<file path="src/rtl/stream_rr_arbiter_pkg.sv">
// Shared constants and helpers for the stream round-robin arbiter slice.
package stream_rr_arbiter_pkg;

  // Index width for a vector of 'value' entries; never narrower than one bit.
  function automatic int clog2(input int value);
    int r;
    r = 1;
    for (int i = 1; i < 31; i++) begin
      if ((1 << i) < value) r = i + 1;
    end
    return r;
  endfunction

endpackage

</file>
<file path="src/rtl/stream_rr_arbiter_enc.sv">
// One-hot to binary encoder with optional one-hot validity check.
module bits_encoder
  import stream_rr_arbiter_pkg::*;
#(
  parameter int BITS                = 4,
  parameter bit INVALID_VALUE_CHECK = 1,
  localparam int OW                 = clog2(BITS)
) (
  input  logic [BITS-1:0] in,
  output logic [OW-1:0]   out,
  output logic            out_valid
);

  // Each output bit is the OR of the inputs whose index has that bit set.
  for (genvar gi = 0; gi < OW; gi++) begin : g_bit
    logic [BITS-1:0] mask;
    always_comb begin
      mask = '0;
      for (int i = 0; i < BITS; i++) begin
        mask[i] = ((i >> gi) & 1) == 1;
      end
    end
    assign out[gi] = |(in & mask);
  end

  assign out_valid = INVALID_VALUE_CHECK ? $onehot(in) : |in;

endmodule

</file>
<file path="src/rtl/stream_rr_arbiter_pick.sv">
// Combinational round-robin pick: first set request at or after ptr, one-hot.
module rr_priority_pick #(
  parameter int CHANNELS = 4,
  parameter int W        = 2
) (
  input  logic [CHANNELS-1:0] req,
  input  logic [W-1:0]        ptr,
  output logic [CHANNELS-1:0] winner
);

  logic [CHANNELS-1:0] rot;
  logic [CHANNELS-1:0] rot_win;

  // Rotate so ptr lands on bit 0, take the lowest set bit, rotate back.
  assign rot     = CHANNELS'({req, req} >> ptr);
  assign rot_win = rot & (~rot + CHANNELS'(1));
  assign winner  = CHANNELS'(({rot_win, rot_win} << ptr) >> CHANNELS);

endmodule

</file>
<file path="src/rtl/stream_rr_arbiter.sv">
// Round-robin arbiter for stream sources; holds a registered one-hot grant per packet.
module stream_rr_arbiter
  import stream_rr_arbiter_pkg::*;
#(
  parameter int CHANNELS       = 4,
  parameter bit LOCK_ON_PACKET = 1,
  localparam int W             = clog2(CHANNELS)
) (
  input  logic                clk,
  input  logic                rst_n,
  input  logic [CHANNELS-1:0] req,
  input  logic [CHANNELS-1:0] req_last,
  input  logic                link_ready,
  output logic [CHANNELS-1:0] grant,
  output logic                grant_valid,
  output logic [W-1:0]        grant_idx,
  output logic                drop_err
);

  localparam logic [0:0] IDLE   = 1'b0;
  localparam logic [0:0] LOCKED = 1'b1;

  logic [0:0]          state;
  logic [W-1:0]        ptr;
  logic [CHANNELS-1:0] grant_r;
  logic                drop_r;
  logic                enc_valid;
  logic                req_g;
  logic                last_g;
  logic                xfer;
  logic                release_now;
  logic                abort_now;
  logic [W-1:0]        ptr_adv;
  logic [W-1:0]        pick_ptr;
  logic [CHANNELS-1:0] winner;

  bits_encoder #(
    .BITS                (CHANNELS),
    .INVALID_VALUE_CHECK (1)
  ) u_enc (
    .in        (grant_r),
    .out       (grant_idx),
    .out_valid (enc_valid)
  );

  assign grant       = grant_r;
  assign grant_valid = (state == LOCKED);
  assign drop_err    = drop_r;

  assign req_g       = |(req & grant_r);
  assign last_g      = |(req_last & grant_r);
  assign xfer        = grant_valid & link_ready & req_g;
  assign release_now = xfer & (last_g | !LOCK_ON_PACKET);
  assign abort_now   = grant_valid & !req_g;

  // The channel just served moves to lowest priority before re-arbitration.
  assign ptr_adv  = (grant_idx == W'(CHANNELS - 1)) ? '0 : grant_idx + W'(1);
  assign pick_ptr = (release_now | abort_now) ? ptr_adv : ptr;

  rr_priority_pick #(
    .CHANNELS (CHANNELS),
    .W        (W)
  ) u_pick (
    .req    (req),
    .ptr    (pick_ptr),
    .winner (winner)
  );

  always_ff @(posedge clk or negedge rst_n) begin
    if (!rst_n) begin
      state   <= IDLE;
      ptr     <= '0;
      grant_r <= '0;
      drop_r  <= 1'b0;
    end else begin
      drop_r <= abort_now;
      case (state)
        IDLE: begin
          if (|req) begin
            grant_r <= winner;
            state   <= LOCKED;
          end
        end
        default: begin
          if (release_now | abort_now) begin
            ptr     <= ptr_adv;
            grant_r <= winner;
            state   <= (|req) ? LOCKED : IDLE;
          end
        end
      endcase
    end
  end

  a_enc_valid : assert property (@(posedge clk) disable iff (!rst_n) enc_valid == grant_valid);
  a_onehot0   : assert property (@(posedge clk) disable iff (!rst_n) $onehot0(grant_r));

endmodule
</file>
<file path="config.mk">
export PLATFORM = asap7
export DESIGN_NAME = stream_rr_arbiter
export DESIGN_NICKNAME = d
export VERILOG_FILES = /design/src/rtl/stream_rr_arbiter_pkg.sv /design/src/rtl/stream_rr_arbiter_enc.sv /design/src/rtl/stream_rr_arbiter_pick.sv /design/src/rtl/stream_rr_arbiter.sv
export SDC_FILE = /design/constraint.sdc
export NUM_CORES = 1
export LEC_CHECK = 0
export BUFFER_PORTS_ARGS = -buffer_cell BUFx2_ASAP7_75t_R
export CAP_MARGIN = 20
export CORE_MARGIN = 1
export CORE_UTILIZATION = 51
export CORNER = BC
export DETAILED_ROUTE_END_ITERATION = 8
export GPL_ROUTABILITY_DRIVEN = 0
export HOLD_SLACK_MARGIN = 12.0
export PLACE_DENSITY = 0.78
export SETUP_SLACK_MARGIN = 20.0
export SLEW_MARGIN = 10
export SYNTH_ARGS = -nofsm -noshare
export SYNTH_HDL_FRONTEND = slang
export SYNTH_SLANG_ARGS = --single-unit
</file>
<file path="constraint.sdc">
# times in ps, capacitances in fF
create_clock -name clk -period 260 [get_ports clk]
set_clock_uncertainty 15 [all_clocks]
set_input_delay 26 -clock clk [delete_from_list [all_inputs] [get_ports clk]]
set_output_delay 26 -clock clk [all_outputs]
set_load 0.5 [all_outputs]
</file>
After elaboration in Yosys (flattened, before gate mapping)
Index checks and enable logic that the tools add are counted.

storage, ports and cells
  bits in registers = 8
  logic and storage cells = 35

operators by class
  add/subtract/negate cells = 2
  equality and inequality tests = 2
  shift operators = 2
  muxes and demuxes = 8
  bitwise gates (word level) = 9
  reductions and logical operators = 8

operator list
  operator               count
  $and A4 B4 Y4          3
  $mux W4                3
  $reduce_or A4 Y1       3
  $shl A8 B2 Y8          1
  $shr A8 B2 Y4          1
  $add A4 B1 Y4 const B  1
  $and A1 B1 Y1          4
  $mux W2                2
  $not A4 Y4             1
  $reduce_or A2 Y1       2
  $mux W1                3
  $add A2 B1 Y2 const B  1
  $eq A2 B2 Y1 const B   1
  $ne A2 B1 Y1 const B   1
  $reduce_and A2 Y1      1
  $reduce_bool A2 Y1     1
  $logic_not A1 Y1       1
  $or A1 B1 Y1           1

Logic depth before layout (Yosys ltp)
Gate-level depths: netlist of the first run.

  word-level depth = 13
  gate-level depth with buffers = 9
  depth with buffers taken out = 8

Cells and area by module
Synthesis of the first run repeated with hierarchy kept, for this count alone.

second synthesis, totals
  cell total of the unflattened synthesis = 67
  area, all modules = 9.244 um2

by module, submodules not included
  module             instances  cells an instance  area an instance (um2)
  stream_rr_arbiter  1          40                 6.415
  rr_priority_pick   1          19                 1.954
  bits_encoder       1          8                  0.875

Worst setup path after synthesis of the first run
Ideal clock, no wire load.

  kind = register to register
  start = register grant_r[1], in the netlist grant[1]
  end = register grant_r[3], in the netlist grant[3]
  setup time = 14.8 ps
  data arrival time = 209.6 ps
  data required time = 230.2 ps
  path slack = 20.6 ps
  stages on the path, launching flop included = 9
  path buffers = 1
  clock period less this slack = 239.4 ps
  cell sequence = DFFASRHQNx1 OA222x2 OA211x2 BUFx6f OR3x1 OA21x2 INVx4 OA211x2 AO221x2

on the way
  word-level cells in the longest chain between the ends = 13
  elaborated cells on any way between the ends = 24

RTL lines
  what                               RTL line                                          RTL
  from (decl)                        stream_rr_arbiter.sv:25                           logic [CHANNELS-1:0] grant_r;
  from (signal assigned)             stream_rr_arbiter.sv:80                           grant_r <= winner;
  from (signal assigned)             stream_rr_arbiter.sv:87                           grant_r <= winner;
  $and A4 B4 Y4 *                    stream_rr_arbiter.sv:50                           assign req_g = |(req & grant_r);
  $reduce_or A4 Y1 *                 stream_rr_arbiter.sv:50
  $logic_not A1 Y1 *                 stream_rr_arbiter.sv:54                           assign abort_now = grant_valid & !req_g;
  $and A1 B1 Y1 *                    stream_rr_arbiter.sv:54
  net abort_now                      stream_rr_arbiter.sv:32                           logic abort_now;
  $or A1 B1 Y1 *                     stream_rr_arbiter.sv:58, stream_rr_arbiter.sv:85
  $mux W2                            -
  $shr A8 B2 Y4                      stream_rr_arbiter_pick.sv:15                      assign rot = CHANNELS'({req, req} >> ptr);
  $not A4 Y4                         stream_rr_arbiter_pick.sv:16                      assign rot_win = rot & (~rot + CHANNELS'(1));
  $add A4 B1 Y4                      stream_rr_arbiter_pick.sv:16
  $and A4 B4 Y4                      stream_rr_arbiter_pick.sv:16
  $shl A8 B2 Y8                      stream_rr_arbiter_pick.sv:17                      assign winner = CHANNELS'(({rot_win, rot_win} << ptr) >> CHANNELS);
  $mux W4, on equally long branches  stream_rr_arbiter.sv:79, stream_rr_arbiter.sv:85
  $mux W4                            stream_rr_arbiter.sv:77                           case (state)

Mark *: on every way through the listed nets, which the timed path passes. The rest lies on a longest branch. The select of a mux whose other input is x is not followed.
A chain may end at the register's enable or synchronous reset.

Worst setup path in the final report of the first run
  start = register grant_r[1], in the netlist grant[1]
  end = register grant_r[3], in the netlist grant[3]

on the way
  word-level cells in the longest chain between the ends = 13
  elaborated cells on any way between the ends = 24

RTL lines
  what                                               RTL line
  $and A4 B4 Y4                                      stream_rr_arbiter.sv:50
  $reduce_or A4 Y1                                   stream_rr_arbiter.sv:50
  $and A1 B1 Y1 or $logic_not A1 Y1 (tied branches)  stream_rr_arbiter.sv:52, stream_rr_arbiter.sv:54
  $and A1 B1 Y1, on equally long branches            stream_rr_arbiter.sv:53, stream_rr_arbiter.sv:54
  $or A1 B1 Y1                                       stream_rr_arbiter.sv:58, stream_rr_arbiter.sv:85
  $mux W2                                            -
  $shr A8 B2 Y4                                      stream_rr_arbiter_pick.sv:15
  $not A4 Y4                                         stream_rr_arbiter_pick.sv:16
  $add A4 B1 Y4                                      stream_rr_arbiter_pick.sv:16
  $and A4 B4 Y4                                      stream_rr_arbiter_pick.sv:16
  $shl A8 B2 Y8                                      stream_rr_arbiter_pick.sv:17
  $mux W4, on equally long branches                  stream_rr_arbiter.sv:79, stream_rr_arbiter.sv:85
  $mux W4                                            stream_rr_arbiter.sv:77

Several ways; a longest one is shown, not always the timed one. The select of a mux whose other input is x is not followed.

==> results of run 1 <==
==> cells by family (layout without fill, tap and decap cells) <==
kind of cell              after synthesis  count (layout)
xor gates and xnor gates                1               1
and+or+nand+nor                        22              22
buffers and inverters                  17              44
DFF                                     8               8
AOI/OAI and AO/OA                      18              18
other                                   1               8
==> worst max path at each step <==
stage	from	end	slack [ps]	cells past startpoint
2_1_floorplan	grant[1]	grant[3]	21	8
3_3_place_gp	grant[1]	grant[3]	20	7
3_5_place_dp	grant[1]	grant[3]	18	7
4_1_cts	grant[2]	grant[3]	22	7
5_1_grt	grant[1]	grant[3]	17	7
6_report	grant[1]	grant[3]	20	7
==> layer usage <==
metal  vias to the layer above  track usage  wire [um]  part of all wire
M7                           -            0          0                 0
M6                           0            0          0                 0
M3                          52        0.138         95              0.51
M1                         296            -          -                 -
M4                          14       0.0258         23              0.12
M5                           0       0.0324          9             0.048
M2                         385        0.134         59              0.31
==> state kept, by name (all words and copies together) (netlist names) <==
register / cells
drop_err: 1
grant: 4
ptr: 2
grant_valid: 1
==> timing repair <==
action | CTS | global route
gates resized for setup | 0 | 0
setup buffers | 2 | 2
hold endpoints to repair | 9 | 0
endpoints found under the setup margin | 3 | 3
hold buffers | 4 | 0
==> final cells by class <==
| cell class | count | area [um^2] | share of cell area |
|---|---|---|---|
| Sequential cell | 8 | 3.03 | 0.253 |
| Timing Repair Buffer | 27 | 2.04 | 0.170 |
| Tap cell | 30 | 0.875 | 0.0729 |
| Clock buffer | 3 | 0.219 | 0.0182 |
| Multi-Input combinational cell | 41 | 4.75 | 0.396 |
| Tie cell | 8 | 0.350 | 0.0292 |
| Inverter | 14 | 0.729 | 0.0608 |
==> per-stage QoR <==
stage	hold WS, ps	setup WS [ps]	utilization	std cells	area, um^2
2_1_floorplan	-5.90	20.6	-	74	9.23
3_3_place_gp	16.2	19.7	0.670	120	11.1
3_5_place_dp	16.1	17.9	0.670	120	11.1
4_1_cts	12.3	21.7	0.711	129	11.8
5_1_grt	12.0	17.3	0.722	131	12.0
6_report	12.8	20.2	0.722	131	12.0
==> layout by cell type (no fill, tap or decap), types with 2 or more instances in the layout <==
master,n
INVx1,8
AO22x1,2
OR3x1,3
NAND2x1,7
INVx2,5
TIEHIx1,8
AND4x2,2
OAI21x1,2
BUFx3,5
AND3x1,2
OR4x1,2
AND2x2,2
AO211x2,2
DFFASRHQNx1,8
OA211x2,5
BUFx2,25
==> worst reg2reg max path: cells and delay by family, from the launching register on <==
| kind | cells | stage delay (ps) |
|---|---|---|
| buffers and inverters | 1 | 8 |
| and+or+nand+nor | 1 | 24 |
| AOI/OAI and AO/OA | 5 | 126 |
| DFF | 1 | 52 |
==> power by group <==
group	switching, mW	leakage (nW)	total (mW)	internal [mW]
combinational	0.118	4.83	0.253	0.135
clock	0.0165	0.130	0.0320	0.0155
sequential	0.0153	0.929	0.0896	0.0743
total	0.150	5.89	0.375	0.225
==> metrics.md, run 1 <==
| Metric | Value |
|---|---|
| Area fraction in compound gates after synthesis | 0.284 |
| Worst reg-to-reg path cell count | 7 |
| Post-DP HPWL | 146 um |
| Synth-to-layout area growth | 34.5% |
| Unrepaired setup endpoints after global routing | true |
| WP data arrival | 239 ps |
| Slowest cell delay on critical path | 52 ps |
| Die W | 6.18 um |
| Total negative slack | 0 ps |
| Core area | 16.6 um^2 |
| Pwr Total | 0.375 mW |
| Via count of the first global-routing pass | 702 |
| Syn Area/Cell | 0.133 um^2 |
| Clock Sinks | 8 |
| Post-synthesis xor/xnor area fraction | 0.0180 |
| Critical path's slowest cell | DFFASRHQNx1 |
| Slew Limit Headroom | 0.874 |
| Gr ovfl total | 0 |
| Simple-gate share of the synthesized area | 0.230 |
| Ports | 19 |
| Most used cell, CP | OA211x2 |
| DIE AREA | 38.2 um^2 |
| Worst-margin pin slew | 40.4 ps |
| Hold_sp | req[1] |
| Worst setup SP type | flop |
| Max_cap viols | 0 |
| Die Y | 6.18 um |
| CTS max path bufs | 2 |
| CTS clk-pin slew, worst paths | 12 ps |
| Share of post-route cells with drive strength above 1 | 0.535 |
| WL per Instance | 1.44 um |
| Post-synthesis sequential area ratio | 0.340 |
| Netlist cell types | 29 |
| # diodes | 0 |
| Hold Crit Endpoint | grant[1] |
| Final critical-path share of the clock period | 0.922 |
| Number of fill cells | 92 |
| ANT nets after route | 0 |
| Hold path cells | 3 |
| RR Startpoint | grant[1] |
| Initial DRC Count | 8 |
| H-tree Lvls | 1 |
| Final hold vios | 0 |
| Slew Viols, Final | 0 |
| Top_reg_cell synth | DFFASRHQNx1 |
| Status | finished clean |
| Crit path cell chain | OA222x2, OA211x2, OR3x1, OA21x2, INVx4, OA211x2, AO221x2 |
| Initial Util | 0.537 |
| Worst Path Required | 259 ps |
| Nets | 114 |
| Async SR Flop Fraction | 1.00 |
| Share of the synthesized area in the top cell type | 0.340 |
| Vias | 747 |
| Fmax | 4170 MHz |
| Top cells by area, synth | DFFASRHQNx1 (34%), NAND2x1 (6.9%), OA211x2 (6.5%) |
| Crit Path Class | reg -> reg |
| Post-synth design cell area | 8.92 um^2 |
| Min Tclk post-route | 240 ps |
| Worst IR drop on VDD | 7.72 mV |
| Adder-cell share of the synthesized area | 0 |
| Leak Pwr | 5.89 nW |
| Critical path fanouts, max | 8 |
| GRT Util Overall | 0.0674 |
| Clock buffer count from CTS | 3 |
| Latest clock arrival within the worst-skew pair | 28 ps |
| Avg Vias per Cell | 5.70 |
| Port Buf Inserts | 18 |
| Router iterations before antenna repair | 3 |
| Mapped Cells | 67 |
| Yosys Warn Count | 1 |
| Post-synth top cells | DFFASRHQNx1 (8), INVx1 (8), NAND2x1 (7) |
| Power per cell area | 31200 nW/um^2 |
| Worst min path class | in -> reg |
| CP Capture Type | flop |
| Largest family of logic cells by synthesized area | compound AO/OA/AOI/OAI gates |
| Post-route DRC | 0 |
| Largest net degree at the start of global routing | 9 |
| FP Rows | 15 |
| Critical path's top delay family | compound AO/OA/AOI/OAI gates |
| First-pass GRT wire length | 299 um |
| Clk root buf | BUFx2 |
| Buf+Inv Stages, Crit Path | 1 |
| Synth area leader | DFFASRHQNx1 |
| FF-to-FF End | grant[3] |
| Detailed Route WL | 188 um |
| FF-to-FF setup slack | 20 ps |
| Final setup viols | 0 |
| Yosys reg bits | 8 |
| CTS tree | done |
Power figures use the tool's default switching activity.
==> inputs of run 2 (changes only) <==
- PLACE_DENSITY: 0.78 -> default
- PLACE_DENSITY_LB_ADDON: default -> 0.12
==> metrics.md, run 2 (synthesis gave the netlist of run 1 again) <==
| Metric | Value |
|---|---|
| Die W | 6.18 um (unchanged) |
| Final WS setup | 20.5 ps (+0.335 ps) |
| Slew Viols, Final | 0 (unchanged) |
| Crit Path Class | reg -> reg |
| Max_cap viols | 0 (unchanged) |
| First-pass GRT wire length | 294 um (-1.7%) |
| Place WS | 17.2 ps (-0.653 ps) |
| Crit path cell chain | OA222x2, OA211x2, OR3x1, OA21x2, INVx4, OA211x2, AO221x2 |
| CTS clk-pin slew, worst paths | 13 ps (about the same) |
| Final cell count without fillers | 130 (-0.76%) |
| Ports | 19 (unchanged) |
| Clock Sinks | 8 (unchanged) |
| Post-DP HPWL | 149 um (+2.6%) |
| Clock buffer count from CTS | 3 (unchanged) |
| Post-route DRC | 0 (unchanged) |
| Largest register FFs | 4 (unchanged) |
| Net switching power | 0.149 mW (-0.52%) |
| CTS tree | done |
| Largest net degree at the start of global routing | 9 (unchanged) |
| Worst min path class | in -> reg |
| Most used cell, CP | OA211x2 |
| Commonest non-fill, non-tap cells in the layout | BUFx2 (25), INVx1 (8), DFFASRHQNx1 (8), TIEHIx1 (8), NAND2x1 (7) |
| Vias | 787 (+5.4%) |
| Gr ovfl total | 0 (unchanged) |
| ANT nets after route | 0 (unchanged) |
| Router iterations before antenna repair | 1 (-2) |
| # diodes | 0 (unchanged) |
| Critical path fanouts, max | 8 (unchanged) |
| FP Rows | 15 (unchanged) |
| Nets | 113 (-0.88%) |
| Internal power | 0.221 mW (-1.6%) |
| Post-layout util | 0.717 (-0.00526) |
| Initial Util | 0.537 (unchanged) |
| Via count of the first global-routing pass | 703 (+0.14%) |
| Combinational share of power | 0.669 (-0.007) |
| Latest clock arrival within the worst-skew pair | 28 ps (about the same) |
| Critical path's slowest cell | DFFASRHQNx1 |
| Share of post-route cells with drive strength above 1 | 0.530 (-0.00465) |
| GRT Util Overall | 0.0635 (-0.00389) |
| Final setup viols | 0 (unchanged) |
| Port Buf Inserts | 18 (unchanged) |
| WL per Instance | 1.44 um (+0.23%) |
| Status | finished clean |
| Clock power share | 0.088 (+0.003) |
| Worst-margin pin slew | 39.3 ps (-1.15 ps) |
| Post-Place Cells | 120 (unchanged) |
| Sw Ratio | 0.403 (+0.00270) |
| DIE AREA | 38.2 um^2 (unchanged) |
| Total negative slack | 0 ps (unchanged) |
| Worst IR drop on VDD | 9.47 mV (+23%) |
| Dpl cell area | 11.1 um^2 (unchanged) |
| Final Hold Slack | 13.0 ps (+0.252 ps) |
| Leading cell type in the layout, fill and taps excluded | BUFx2 |
| Unrepaired setup endpoints after global routing | true |
| Clk root buf | BUFx2 |
| Detailed Route WL | 187 um (-0.53%) |
| Pwr Total | 0.370 mW (-1.2%) |
| Core area | 16.6 um^2 (unchanged) |
| Min Tclk post-route | 240 ps (-0.335 ps) |
| Initial DRC Count | 0 (-8) |
| Final hold vios | 0 (unchanged) |
| H-tree Lvls | 1 (unchanged) |
| Flop pwr share | 0.243 (+0.004) |
| Avg Vias per Cell | 6.05 (+6.2%) |
| WP data arrival | 239 ps (about the same) |
| Die Y | 6.18 um (unchanged) |
| Slowest cell delay on critical path | 52 ps (about the same) |
| Final critical-path share of the clock period | 0.921 (-0.00129) |
| Leak Pwr | 5.82 nW (-1.2%) |
| Sequential cell area | 3.03 um^2 (unchanged) |
| Number of fill cells | 101 (+9.8%) |
| Synth-to-layout area growth | 33.5% |
| CP Capture Type | flop |
| Power per cell area | 31100 nW/um^2 (-0.46%) |
| Worst setup SP type | flop |
| Worst Path Required | 259 ps (about the same) |
| CTS max path bufs | 2 (unchanged) |
| FF-to-FF setup slack | 20 ps (about the same) |
| Slew Limit Headroom | 0.877 (+0.00359) |
| Fmax | 4180 MHz (+0.14%) |
| Area of the multi-input gates | 4.75 um^2 (unchanged) |
| Fin area | 11.9 um^2 (-0.73%) |
==> run 2: cell count changes in the layout (fill, tap and decap cells not counted) <==
cell   before  now
BUFx3       5    4
==> run 2: critical path: cells and delay by family (launching register included) <==
kind | cells | cell delay (ps)
AOI/OAI and AO/OA | 5 | 125
DFF | 1 | 52
and+or+nand+nor | 1 | 24
buffers and inverters | 1 | 8
==> run 2: repair_timing <==
item / in CTS / in global routing
setup buffers: 1 / 2
hold endpoints to repair: 9 / 0
hold buffers: 4 / 0
endpoints found under the setup margin: 3 / 3
resized for setup: 0 / 0
pin swaps: 0 / 0
==> run 2: layout make-up <==
type / count / area share
Tie cell: 8 / 0.0294
Tap cell: 30 / 0.0734
Multi-Input combinational cell: 41 / 0.399
Timing Repair Buffer: 26 / 0.164
Clock buffer: 3 / 0.0184
Inverter: 14 / 0.0612
Sequential cell: 8 / 0.255
==> run 2: final timing paths <==
path | from | to | cells past startpoint
min in group asynchronous | rst_n | grant[1] | 4
max in group asynchronous | rst_n | ptr[1] | 4
max | grant[1] | grant[3] | 7
min | req[1] | grant[1] | 3
min reg2reg | ptr[0] | ptr[0] | 2
max reg2reg | grant[1] | grant[3] | 7
==> run 2: metal layers <==
layer	track usage	vias up	wire (um)
M1	-	294	-
M2	0.133	430	64
M3	0.136	49	96
M4	0.0141	14	15
M5	0.0264	0	10
M6	0	0	0
M7	0	-	0
==> run 2: power groups by stage <==
stage / Sequential [mW] / Combinational [mW] / Clock (mW)
floorplan: 0.0931 / 0.196 / 0
global placement: 0.0933 / 0.228 / 0
detailed placement: 0.0937 / 0.228 / 0
CTS: 0.0909 / 0.237 / 0.0318
global route: 0.0910 / 0.257 / 0.0338
finish: 0.0899 / 0.248 / 0.0326
==> inputs of run 3 (changes only) <==
- CELL_PAD_IN_SITES_DETAIL_PLACEMENT: default -> 1
- CELL_PAD_IN_SITES_GLOBAL_PLACEMENT: default -> 1
- CORE_UTILIZATION: 51 -> 40
==> metrics.md, run 3 (synthesis gave the netlist of run 1 again) <==
| Metric | Value |
|---|---|
| Min Tclk post-route | 236 ps (-3.49 ps) |
| Post-CTS sizing | 0 (unchanged) |
| Nets | 114 (+0.88%) |
| Sw Ratio | 0.401 (-0.00203) |
| Vias | 740 (-6.0%) |
| Worst setup SP type | flop |
| First-pass GRT wire length | 339 um (+15%) |
| Power per cell area | 30800 nW/um^2 (-1.1%) |
| Avg Vias per Cell | 5.48 (-9.5%) |
| Unrepaired setup endpoints after global routing | true |
| Dpl cell area | 11.3 um^2 (+1.0%) |
| Status | finished clean |
| Via count of the first global-routing pass | 722 (+2.7%) |
| Commonest non-fill, non-tap cells in the layout | BUFx2 (25), INVx1 (8), DFFASRHQNx1 (8), TIEHIx1 (8), NAND2x1 (7) |
| Gr ovfl total | 0 (unchanged) |
| Synth-to-layout area growth | 35.8% |
| Final Hold Slack | 13.2 ps (+0.156 ps) |
| Final setup viols | 0 (unchanged) |
| Share of post-route cells with drive strength above 1 | 0.535 (+0.00465) |
| Final critical-path share of the clock period | 0.908 (-0.0134) |
| CTS max path bufs | 2 (unchanged) |
| H-tree Lvls | 1 (unchanged) |
| Combinational share of power | 0.676 (+0.007) |
| CTS clk-pin slew, worst paths | 12 ps (about the same) |
| Place WS | 17.6 ps (+0.355 ps) |
| Port Buf Inserts | 18 (unchanged) |
| Fin area | 12.1 um^2 (+1.7%) |
| Most used cell, CP | OA211x2 |
| CTS tree | done |
| Total negative slack | 0 ps (unchanged) |
| Worst min path class | in -> reg |
| Fmax | 4240 MHz (+1.5%) |
| Flop pwr share | 0.239 (-0.004) |
| GRT Util Overall | 0.0640 (+0.000474) |
| Initial DRC Count | 9 (+9) |
| Post-layout util | 0.568 (-0.148) |
| Worst-margin pin slew | 38.9 ps (-0.390 ps) |
| Net switching power | 0.149 mW (+0.12%) |
| Leak Pwr | 5.93 nW (+1.9%) |
| Clock power share | 0.085 (-0.003) |
| Clock Sinks | 8 (unchanged) |
| Detailed Route WL | 211 um (+13%) |
| Slew Limit Headroom | 0.879 (+0.00122) |
| Critical path's slowest cell | DFFASRHQNx1 |
| Critical path fanouts, max | 8 (unchanged) |
| ANT nets after route | 0 (unchanged) |
| WP data arrival | 236 ps (-3 ps) |
| Leading cell type in the layout, fill and taps excluded | BUFx2 |
| Final hold vios | 0 (unchanged) |
| WL per Instance | 1.56 um (+8.7%) |
| Clk root buf | BUFx2 |
| FP Rows | 17 (+2) |
| Ports | 19 (unchanged) |
| Worst IR drop on VDD | 6.97 mV (-26%) |
| Number of fill cells | 180 (+78%) |
| Crit path cell chain | OA222x2, OA211x2, OR3x1, OA21x2, INVx4, OA211x2, AO221x2 |
| Internal power | 0.223 mW (+0.96%) |
| Largest net degree at the start of global routing | 9 (unchanged) |
| CP Capture Type | flop |
| Slowest cell delay on critical path | 51 ps (about the same) |
| Worst Path Required | 260 ps (about the same) |
| Final WS setup | 24.0 ps (+3.49 ps) |
| Initial Util | 0.419 (-0.118) |
| Die W | 6.72 um (+8.8%) |
| Largest register FFs | 4 (unchanged) |
| Post-route DRC | 0 (unchanged) |
| Router iterations before antenna repair | 2 (+1) |
| Clock buffer count from CTS | 3 (unchanged) |
| Crit Path Class | reg -> reg |
| Max_cap viols | 0 (unchanged) |
| Core area | 21.3 um^2 (+28%) |
| # diodes | 0 (unchanged) |
| Die Y | 6.72 um (+8.8%) |
| Post-DP HPWL | 170 um (+14%) |
| Latest clock arrival within the worst-skew pair | 28 ps (about the same) |
| Slew Viols, Final | 0 (unchanged) |
| DIE AREA | 45.2 um^2 (+18%) |
run 3: per-stage QoR:
step	total power, mW	cells
final	0.373	135
after global routing	0.388	135
after CTS	0.365	133
after detailed placement	0.327	124
after global placement	0.327	124
after floorplan	0.289	74
run 3: final cells by class:
| type | count | area [um^2] | area share |
|---|---|---|---|
| tie | 8 | 0.350 | 0.0289 |
| timing repair buffer | 27 | 2.04 | 0.168 |
| sequential | 8 | 3.03 | 0.250 |
| multi-input combinational | 41 | 4.75 | 0.392 |
| clock buffer | 3 | 0.219 | 0.0181 |
| inverter | 14 | 0.729 | 0.0602 |
| tap | 34 | 0.991 | 0.0818 |
run 3: what timing repair did:
item | 4_1_cts | 5_1_grt
hold endpoints to repair | 9 | 0
hold buffers | 4 | 0
setup buffers | 2 | 2
setup endpoints to repair | 3 | 3
run 3: worst paths after layout:
check                      cells after the start       end  slack [ps]  startpoint
max                                            7  grant[3]          24    grant[3]
min                                            3  grant[1]          13      req[1]
max reg2reg                                    7  grant[3]          24    grant[3]
min reg2reg                                    2    ptr[0]          39      ptr[0]
max in group asynchronous                      4  grant[2]         203       rst_n
min in group asynchronous                      4    ptr[0]          14       rst_n
run 3: layer usage:
metal	vias to the layer above	global-route usage	wire length (um)
M6	0	0	0
M7	-	0	0
M5	0	0.0378	10
M3	36	0.122	101
M2	400	0.138	83
M1	296	-	-
M4	8	0.0165	16
run 3: worst max-delay path, delay by kind of cell, from the launching register on:
family / cells / cell delay (ps)
DFF: 1 / 51
AOI/OAI and AO/OA: 5 / 123
and+or+nand+nor: 1 / 24
buffers and inverters: 1 / 8
run 3: power groups by stage:
stage | Combinational, mW | Clock, mW | Sequential, mW
final | 0.252 | 0.0315 | 0.0891
after global routing | 0.264 | 0.0337 | 0.0909
after CTS | 0.243 | 0.0316 | 0.0904
after detailed placement | 0.235 | 0 | 0.0926
after global placement | 0.234 | 0 | 0.0925
after floorplan | 0.196 | 0 | 0.0931
